**config.mk**
```make
export PLATFORM = ihp-sg13g2
export DESIGN_NAME = iob_plic_claim_master_flat
export DESIGN_NICKNAME = d
export VERILOG_FILES = /design/src/rtl/iob_plic_claim_master_if.sv /design/src/rtl/iob_plic_claim_master.sv /design/src/flat_wrapper.sv
export SDC_FILE = /design/constraint.sdc
export NUM_CORES = 1
export LEC_CHECK = 0
export ABC_AREA = 1
export BUFFER_PORTS_ARGS = -buffer_cell sg13g2_buf_2
export CAP_MARGIN = 20
export CORE_MARGIN = 18
export CORE_UTILIZATION = 43
export CTS_CLUSTER_DIAMETER = 60
export DETAILED_ROUTE_END_ITERATION = 7
export PLACE_DENSITY = 0.8
export SYNTH_ARGS = -nofsm -noshare
export SYNTH_HDL_FRONTEND = slang
export SYNTH_SLANG_ARGS = --single-unit
```
**constraint.sdc**
```tcl
create_clock -name clk_i -period 1.74 [get_ports clk_i]
set_input_delay 0.087 -clock clk_i [delete_from_list [all_inputs] [get_ports clk_i]]
set_output_delay 0.087 -clock clk_i [all_outputs]
set_load 0.02 [all_outputs]
```
**src/rtl/iob_plic_claim_master_if.sv**
```systemverilog
// IOb request/response bundle between the claim master (initiator) and the
// PLIC target port (responder).
//
// Handshake: a request transfers on a rising clk edge where avalid and ready
// are both high; the initiator holds avalid, addr, wdata and wstrb stable
// until then. rvalid is a single-cycle read-data strobe with no back-pressure,
// and it arrives no earlier than the cycle after the read was accepted.
interface iob_plic_claim_master_if #(
  parameter int ADDR_W = 16,
  parameter int DATA_W = 32
);
  logic                  avalid;
  logic [ADDR_W-1:0]     addr;
  logic [DATA_W-1:0]     wdata;
  logic [DATA_W/8-1:0]   wstrb;
  logic                  ready;
  logic                  rvalid;
  logic [DATA_W-1:0]     rdata;

  modport master (
    output avalid, addr, wdata, wstrb,
    input  ready, rvalid, rdata
  );

  modport slave (
    input  avalid, addr, wdata, wstrb,
    output ready, rvalid, rdata
  );
endinterface

```
**src/rtl/iob_plic_claim_master.sv**
```systemverilog
// PLIC claim/complete initiator for one target.
// On an interrupt it reads the claim register once, hands the ID to a hardware
// handler, waits for the handler to finish and writes the ID back to complete.
// Optional feature: define IOB_PLIC_CLAIM_MASTER_TIMEOUT_EN to abandon a claim
// read whose data never arrives (err_o pulses, FSM returns to IDLE).
module iob_plic_claim_master #(
  parameter int                ADDR_W     = 16,
  parameter int                DATA_W     = 32,
  parameter int                ID_W       = 8,
  parameter logic [ADDR_W-1:0] CLAIM_ADDR = 'h0100,
  parameter int                GUARD      = 2,
  parameter int                TIMEOUT    = 64
) (
  input  logic                 clk_i,
  input  logic                 arst_i,
  input  logic                 en_i,
  input  logic                 irq_i,
  iob_plic_claim_master_if.master iob,
  output logic                 irq_valid_o,
  output logic [ID_W-1:0]      irq_id_o,
  input  logic                 irq_ready_i,
  input  logic                 irq_done_i,
  output logic                 spurious_o,
  output logic                 err_o,
  output logic [15:0]          claim_cnt_o,
  output logic [2:0]           state_o
);

  typedef enum logic [2:0] {
    IDLE     = 3'd0,
    RD_REQ   = 3'd1,
    RD_WAIT  = 3'd2,
    DISPATCH = 3'd3,
    SERVICE  = 3'd4,
    WR_REQ   = 3'd5
  } state_t;

  state_t          state_q, state_d;
  logic [3:0]      guard_q, guard_d;
  logic [ID_W-1:0] id_q, id_d;
  logic [15:0]     cnt_q, cnt_d;
  logic            spurious_q, spurious_d;
  logic            req_avalid;
  logic            req_write;
  logic [ID_W-1:0] rd_id;

  // Only the low ID_W bits of the claim register carry the interrupt ID.
  assign rd_id = iob.rdata[ID_W-1:0];

  logic unused_rdata;
  assign unused_rdata = ^iob.rdata;

`ifdef IOB_PLIC_CLAIM_MASTER_TIMEOUT_EN
  localparam int TMO_W = $clog2(TIMEOUT + 1);
  logic [TMO_W-1:0] tmo_q, tmo_d;
  logic             err_q, err_d;
`else
  localparam int unused_timeout = TIMEOUT;
`endif

  // Next-state, datapath updates and request outputs, all decoded from state_q.
  always_comb begin
    state_d    = state_q;
    guard_d    = (guard_q != 4'd0) ? guard_q - 4'd1 : guard_q;
    id_d       = id_q;
    cnt_d      = cnt_q;
    spurious_d = 1'b0;
    req_avalid = 1'b0;
    req_write  = 1'b0;
`ifdef IOB_PLIC_CLAIM_MASTER_TIMEOUT_EN
    tmo_d      = tmo_q;
    err_d      = 1'b0;
`endif
    case (state_q)
      IDLE: begin
        if (en_i && irq_i && (guard_q == 4'd0)) begin
          state_d = RD_REQ;
        end
      end
      RD_REQ: begin
        req_avalid = 1'b1;
        if (iob.ready) begin
          state_d = RD_WAIT;
`ifdef IOB_PLIC_CLAIM_MASTER_TIMEOUT_EN
          tmo_d   = '0;
`endif
        end
      end
      RD_WAIT: begin
        if (iob.rvalid) begin
          if (rd_id == '0) begin
            // Claim returned nothing: another target took it first.
            spurious_d = 1'b1;
            state_d    = IDLE;
            guard_d    = 4'(GUARD);
          end else begin
            id_d    = rd_id;
            cnt_d   = cnt_q + 16'd1;
            state_d = DISPATCH;
          end
        end
`ifdef IOB_PLIC_CLAIM_MASTER_TIMEOUT_EN
        else if (tmo_q == TMO_W'(TIMEOUT - 1)) begin
          err_d   = 1'b1;
          state_d = IDLE;
          guard_d = 4'(GUARD);
        end else begin
          tmo_d = tmo_q + 1'b1;
        end
`endif
      end
      DISPATCH: begin
        if (irq_ready_i) begin
          // A done pulse coincident with acceptance skips SERVICE entirely.
          state_d = irq_done_i ? WR_REQ : SERVICE;
        end
      end
      SERVICE: begin
        if (irq_done_i) begin
          state_d = WR_REQ;
        end
      end
      WR_REQ: begin
        req_avalid = 1'b1;
        req_write  = 1'b1;
        if (iob.ready) begin
          state_d = IDLE;
          guard_d = 4'(GUARD);
        end
      end
      default: begin
        state_d = IDLE;
      end
    endcase
  end

  // State and datapath registers; asynchronous reset clears everything.
  always_ff @(posedge clk_i or posedge arst_i) begin
    if (arst_i) begin
      state_q    <= IDLE;
      guard_q    <= 4'd0;
      id_q       <= '0;
      cnt_q      <= 16'd0;
      spurious_q <= 1'b0;
    end else begin
      state_q    <= state_d;
      guard_q    <= guard_d;
      id_q       <= id_d;
      cnt_q      <= cnt_d;
      spurious_q <= spurious_d;
    end
  end

`ifdef IOB_PLIC_CLAIM_MASTER_TIMEOUT_EN
  // Read-timeout counter and its error pulse.
  always_ff @(posedge clk_i or posedge arst_i) begin
    if (arst_i) begin
      tmo_q <= '0;
      err_q <= 1'b0;
    end else begin
      tmo_q <= tmo_d;
      err_q <= err_d;
    end
  end
  assign err_o = err_q;
`else
  assign err_o = 1'b0;
`endif

  // Address and data are gated by avalid so every output is 0 while idle.
  assign iob.avalid  = req_avalid;
  assign iob.addr    = req_avalid ? CLAIM_ADDR : '0;
  assign iob.wstrb   = req_write ? {(DATA_W/8){1'b1}} : '0;
  assign iob.wdata   = req_write ? DATA_W'(id_q) : '0;

  assign irq_valid_o = (state_q == DISPATCH);
  assign irq_id_o    = id_q;
  assign spurious_o  = spurious_q;
  assign claim_cnt_o = cnt_q;
  assign state_o     = state_q;

endmodule

```
**src/flat_wrapper.sv**
```systemverilog
// flat-port wrapper written by rule: the top's interface ports become plain ports
module iob_plic_claim_master_flat 
#(
  parameter int                ADDR_W     = 16,
  parameter int                DATA_W     = 32,
  parameter int                ID_W       = 8,
  parameter logic [ADDR_W-1:0] CLAIM_ADDR = 'h0100,
  parameter int                GUARD      = 2,
  parameter int                TIMEOUT    = 64
)
  (clk_i, arst_i, en_i, irq_i, irq_valid_o, irq_id_o, irq_ready_i, irq_done_i, spurious_o, err_o, claim_cnt_o, state_o, iob_avalid, iob_addr, iob_wdata, iob_wstrb, iob_ready, iob_rvalid, iob_rdata);
  iob_plic_claim_master_if #(.ADDR_W(ADDR_W), .DATA_W(DATA_W)) iob_i ();
  input  logic clk_i;
  input  logic arst_i;
  input  logic en_i;
  input  logic irq_i;
  output logic irq_valid_o;
  output logic [ID_W-1:0] irq_id_o;
  input  logic irq_ready_i;
  input  logic irq_done_i;
  output logic spurious_o;
  output logic err_o;
  output logic [15:0] claim_cnt_o;
  output logic [2:0] state_o;
  output wire logic [$bits(iob_i.avalid)-1:0] iob_avalid;
  output wire logic [$bits(iob_i.addr)-1:0] iob_addr;
  output wire logic [$bits(iob_i.wdata)-1:0] iob_wdata;
  output wire logic [$bits(iob_i.wstrb)-1:0] iob_wstrb;
  input wire logic [$bits(iob_i.ready)-1:0] iob_ready;
  input wire logic [$bits(iob_i.rvalid)-1:0] iob_rvalid;
  input wire logic [$bits(iob_i.rdata)-1:0] iob_rdata;
  assign iob_avalid = iob_i.avalid;
  assign iob_addr = iob_i.addr;
  assign iob_wdata = iob_i.wdata;
  assign iob_wstrb = iob_i.wstrb;
  assign iob_i.ready = iob_ready;
  assign iob_i.rvalid = iob_rvalid;
  assign iob_i.rdata = iob_rdata;
  iob_plic_claim_master #(.ADDR_W(ADDR_W), .DATA_W(DATA_W), .ID_W(ID_W), .CLAIM_ADDR(CLAIM_ADDR), .GUARD(GUARD), .TIMEOUT(TIMEOUT)) u_core (.clk_i(clk_i), .arst_i(arst_i), .en_i(en_i), .irq_i(irq_i), .iob(iob_i), .irq_valid_o(irq_valid_o), .irq_id_o(irq_id_o), .irq_ready_i(irq_ready_i), .irq_done_i(irq_done_i), .spurious_o(spurious_o), .err_o(err_o), .claim_cnt_o(claim_cnt_o), .state_o(state_o));
endmodule
```
==> flow_summary_export.csv <==
group,metric,value,unit
die,die_height,120.7,µm
routing,wl,6250,µm
sta,fin_crit,1.469,ns
placed_design,pre_cts_ws,0.2969,ns
routing,avgRoutedWirePerCell,22.40,µm
worst_setup_path,end_kind,"output port",
die,die_w,120.7,µm
pwr,leakagePower,216.4,nW
final_layout,final_common_cell,"buf_2",
sta,drv_fanout,0,
sta,finalCritPeriodShare,84.41,%
sta,fmax,680.9,MHz
final_layout,seqCellArea,0.001568,mm²
routing,wl_metal3,2633,µm
sta,finalWorstSetupSlack,0.2713,ns
routing,first_pass_iters,4,
die,start_util,44.16,%
die,core-area,0.006985,mm²
worst_setup_path,critPathKind,"reg -> out",
worst_setup_path,cp.required,1.65,ns
routing,drc,0,
routing,metal4RoutedLength,18,µm
sta,rsz0062_at_grt,"no",
die,tap_cells,0,
final_layout,fillCellCount,425,
sta,report.final.slew_viol_count,0,
final_layout,final_cell_mix,"58 x buf_2, 40 x tielo, 32 x dfrbpq_1",
pwr,ir_drop,5131,µV
placed_design,place.gp.congestion,0.5672,
sta,tightest_slew,0.2562,ns
clocking,cts-root-buf,"buf_4",
routing,antenna_left,0,
routing,via_per_inst,4.606,
placed_design,dp_hpwl,5163,µm
worst_setup_path,r2r_end,"u_core.claim_cnt_o[15]",
global_route,grt_first_pass_wirelength,9079,µm
synth,yosys_warnings,1,
final_layout,final_nets,321,
clocking,cts_buffers,9,
clocking,cts_hold_buf,0,
routing,drtIter0Drc,61,
worst_setup_path,r2r_cells,11,
synth,ys_seq_area_share,50.82,%
clocking,ctsHtreeMaxLevel,3,
final_layout,n_antenna_cell,0,
worst_setup_path,critical_path_arrival,1.38,ns
final_layout,fin_cells,279,
worst_setup_path,worstSetupStartpoint,"u_core.state_o[0]",
final_layout,stdcell_area,0.003727,mm²
die,pin_count,123,
sta,setup_violations,0,
synth,synthDistinctLibCells,24,
clocking,postCtsSetupBuffers,0,
sta,skew,0.002690,ns
clocking,tritoncts,"done",
die,dieArea,0.01457,mm²
worst_setup_path,critPathLaunchType,"register",
job,cap_viol_max_count,0,
synth,synthCells,214,
global_route,track_usage,5.939,%
sta,timing.slew.headroom,89.78,%
routing,top_layer_used,"Metal4",
global_route,grt_max_degree,9,
final_layout,syn2layout_area_growth,20.82,%
worst_setup_path,cp-endpoint,"iob_wdata[2]",
global_route,grt-ovfl-total,0,
placed_design,postPlaceCellArea,0.003596,mm²
synth,synth_area,0.003084,mm²
final_layout,drive_above_1_share,27.60,%
pwr,cellPowerDensity,662.6,mW/mm²
outcome,status,"finished, final reports clean",
clocking,clkTransAtPathRegs,0.04,ns
worst_setup_path,ff2ff_setup_slack,0.29,ns
worst_setup_path,reg2reg_from,"u_core.state_o[1]",
global_route,grt_pass1_vias,1379,
clocking,cts_resized,0,
clocking,cts.sinks,32,
placed_design,portBuffers,58,
sta,hold_violations,0,
worst_setup_path,path_max_fanout,8,
final_layout,multi_input_area,0.001027,mm²
global_route,antenna_found_initial,0,
routing,num_vias,1285,
sta,fin_setup_tns,0,ns
synth,avgSynthCellArea,14.41,µm²
worst_hold_path,hp-class,"in -> reg",
placed_design,placedCellCount,270,
synth,ys_seq_elements,32,
routing,wl_metal2,3598,µm
clocking,clock_latency,0.22,ns
die,fp-row-count,22,
clocking,clockBufferDepth,2,
-- routing by layer --
layer	vias to the layer above	GRT usage (%)
Metal1	735	-
Metal2	544	15.55
Metal3	6	8.993
Metal4	0	0
Metal5	-	0
-- how the worst min path moves through the flow --
stage                  from                  to  slack, ns  cells after the start
5_1_grt        iob_rdata[5]  u_core.irq_id_o[5]       0.02                      3
3_5_place_dp   iob_rdata[5]  u_core.irq_id_o[5]       0.26                      3
2_1_floorplan  iob_rdata[0]  u_core.irq_id_o[0]       0.19                      2
3_3_place_gp   iob_rdata[5]  u_core.irq_id_o[5]       0.26                      3
6_report       iob_rdata[1]  u_core.irq_id_o[1]       0.04                      3
4_1_cts        iob_rdata[1]  u_core.irq_id_o[1]       0.03                      3
-- cell usage after synthesis --
master	number	area, µm²
buf_1	47	341.1
nor2b_1	2	18.14
nor3_2	3	48.99
xnor2_1	9	130.6
nand3_1	7	63.50
and3_1	1	12.70
nor2_1	26	188.7
inv_4	1	10.89
a21oi_1	6	54.43
or3_1	1	12.70
tielo	1	7.258
nand2_2	3	32.66
nor2b_2	1	12.70
a22oi_1	1	10.85
o21ai_1	13	117.9
nor2_2	2	21.77
inv_1	24	130.6
nand2b_1	2	18.14
dfrbpq_1	32	1568
xor2_1	5	72.58
nand4_1	1	10.89
nor4_1	1	10.89
nand2_1	21	152.4
nor3_1	4	36.29
-- registers in the layout (all words and copies together) (netlist names) --
register and count:
u_core.claim_cnt_o 16, u_core.guard_q 4, u_core.irq_id_o 8, u_core.spurious_o 1, u_core.state_o 3
-- logic make-up (layout without fill, tap and decap cells) --
logic type                after synthesis  in the layout  synth area share (%)
buffers and inverters                  72             98                 15.65
other                                   1             40                0.2353
AOI/OAI and AO/OA                      20             20                 5.940
and+or+nand+nor                        75             75                 20.76
xor gates and xnor gates               14             14                 6.588
DFF                                    32             32                 50.82
-- cell type report --
class                   count  share of cell area, %
clock buffers               9                  3.505
multi-input cells         109                  27.56
inverters                  25                  3.797
repair buffers             64                  15.29
flip-flops and latches     32                  42.06
tie cells                  40                  7.790
-- power breakdown --
| part | switching (W) | internal, W |
|---|---|---|
| clock network | 0.000166 | 0.000189 |
| logic | 0.000485 | 0.000276 |
| registers | 0.000100 | 0.00125 |
-- per-stage QoR --
stage | hold WS [ns] | util (%) | power [W]
3_3_place_gp | 0.2580 | 51.48 | 0.002112
2_1_floorplan | 0.1864 | - | 0.001860
5_1_grt | 0.01744 | 53.35 | 0.002608
6_report | 0.03564 | 53.35 | 0.002469
3_5_place_dp | 0.2647 | 51.48 | 0.002129
4_1_cts | 0.02633 | 53.35 | 0.002491
-- worst max-delay path: stages (launching register included) --
cell and delay (ns):
dfrbpq_1 0.23, inv_1 0.08, nor2_1 0.15, inv_1 0.07, nor2_1 0.20, inv_1 0.22, nor2_1 0.09, buf_2 0.12
Note: power is estimated with default switching activity, not from simulation.
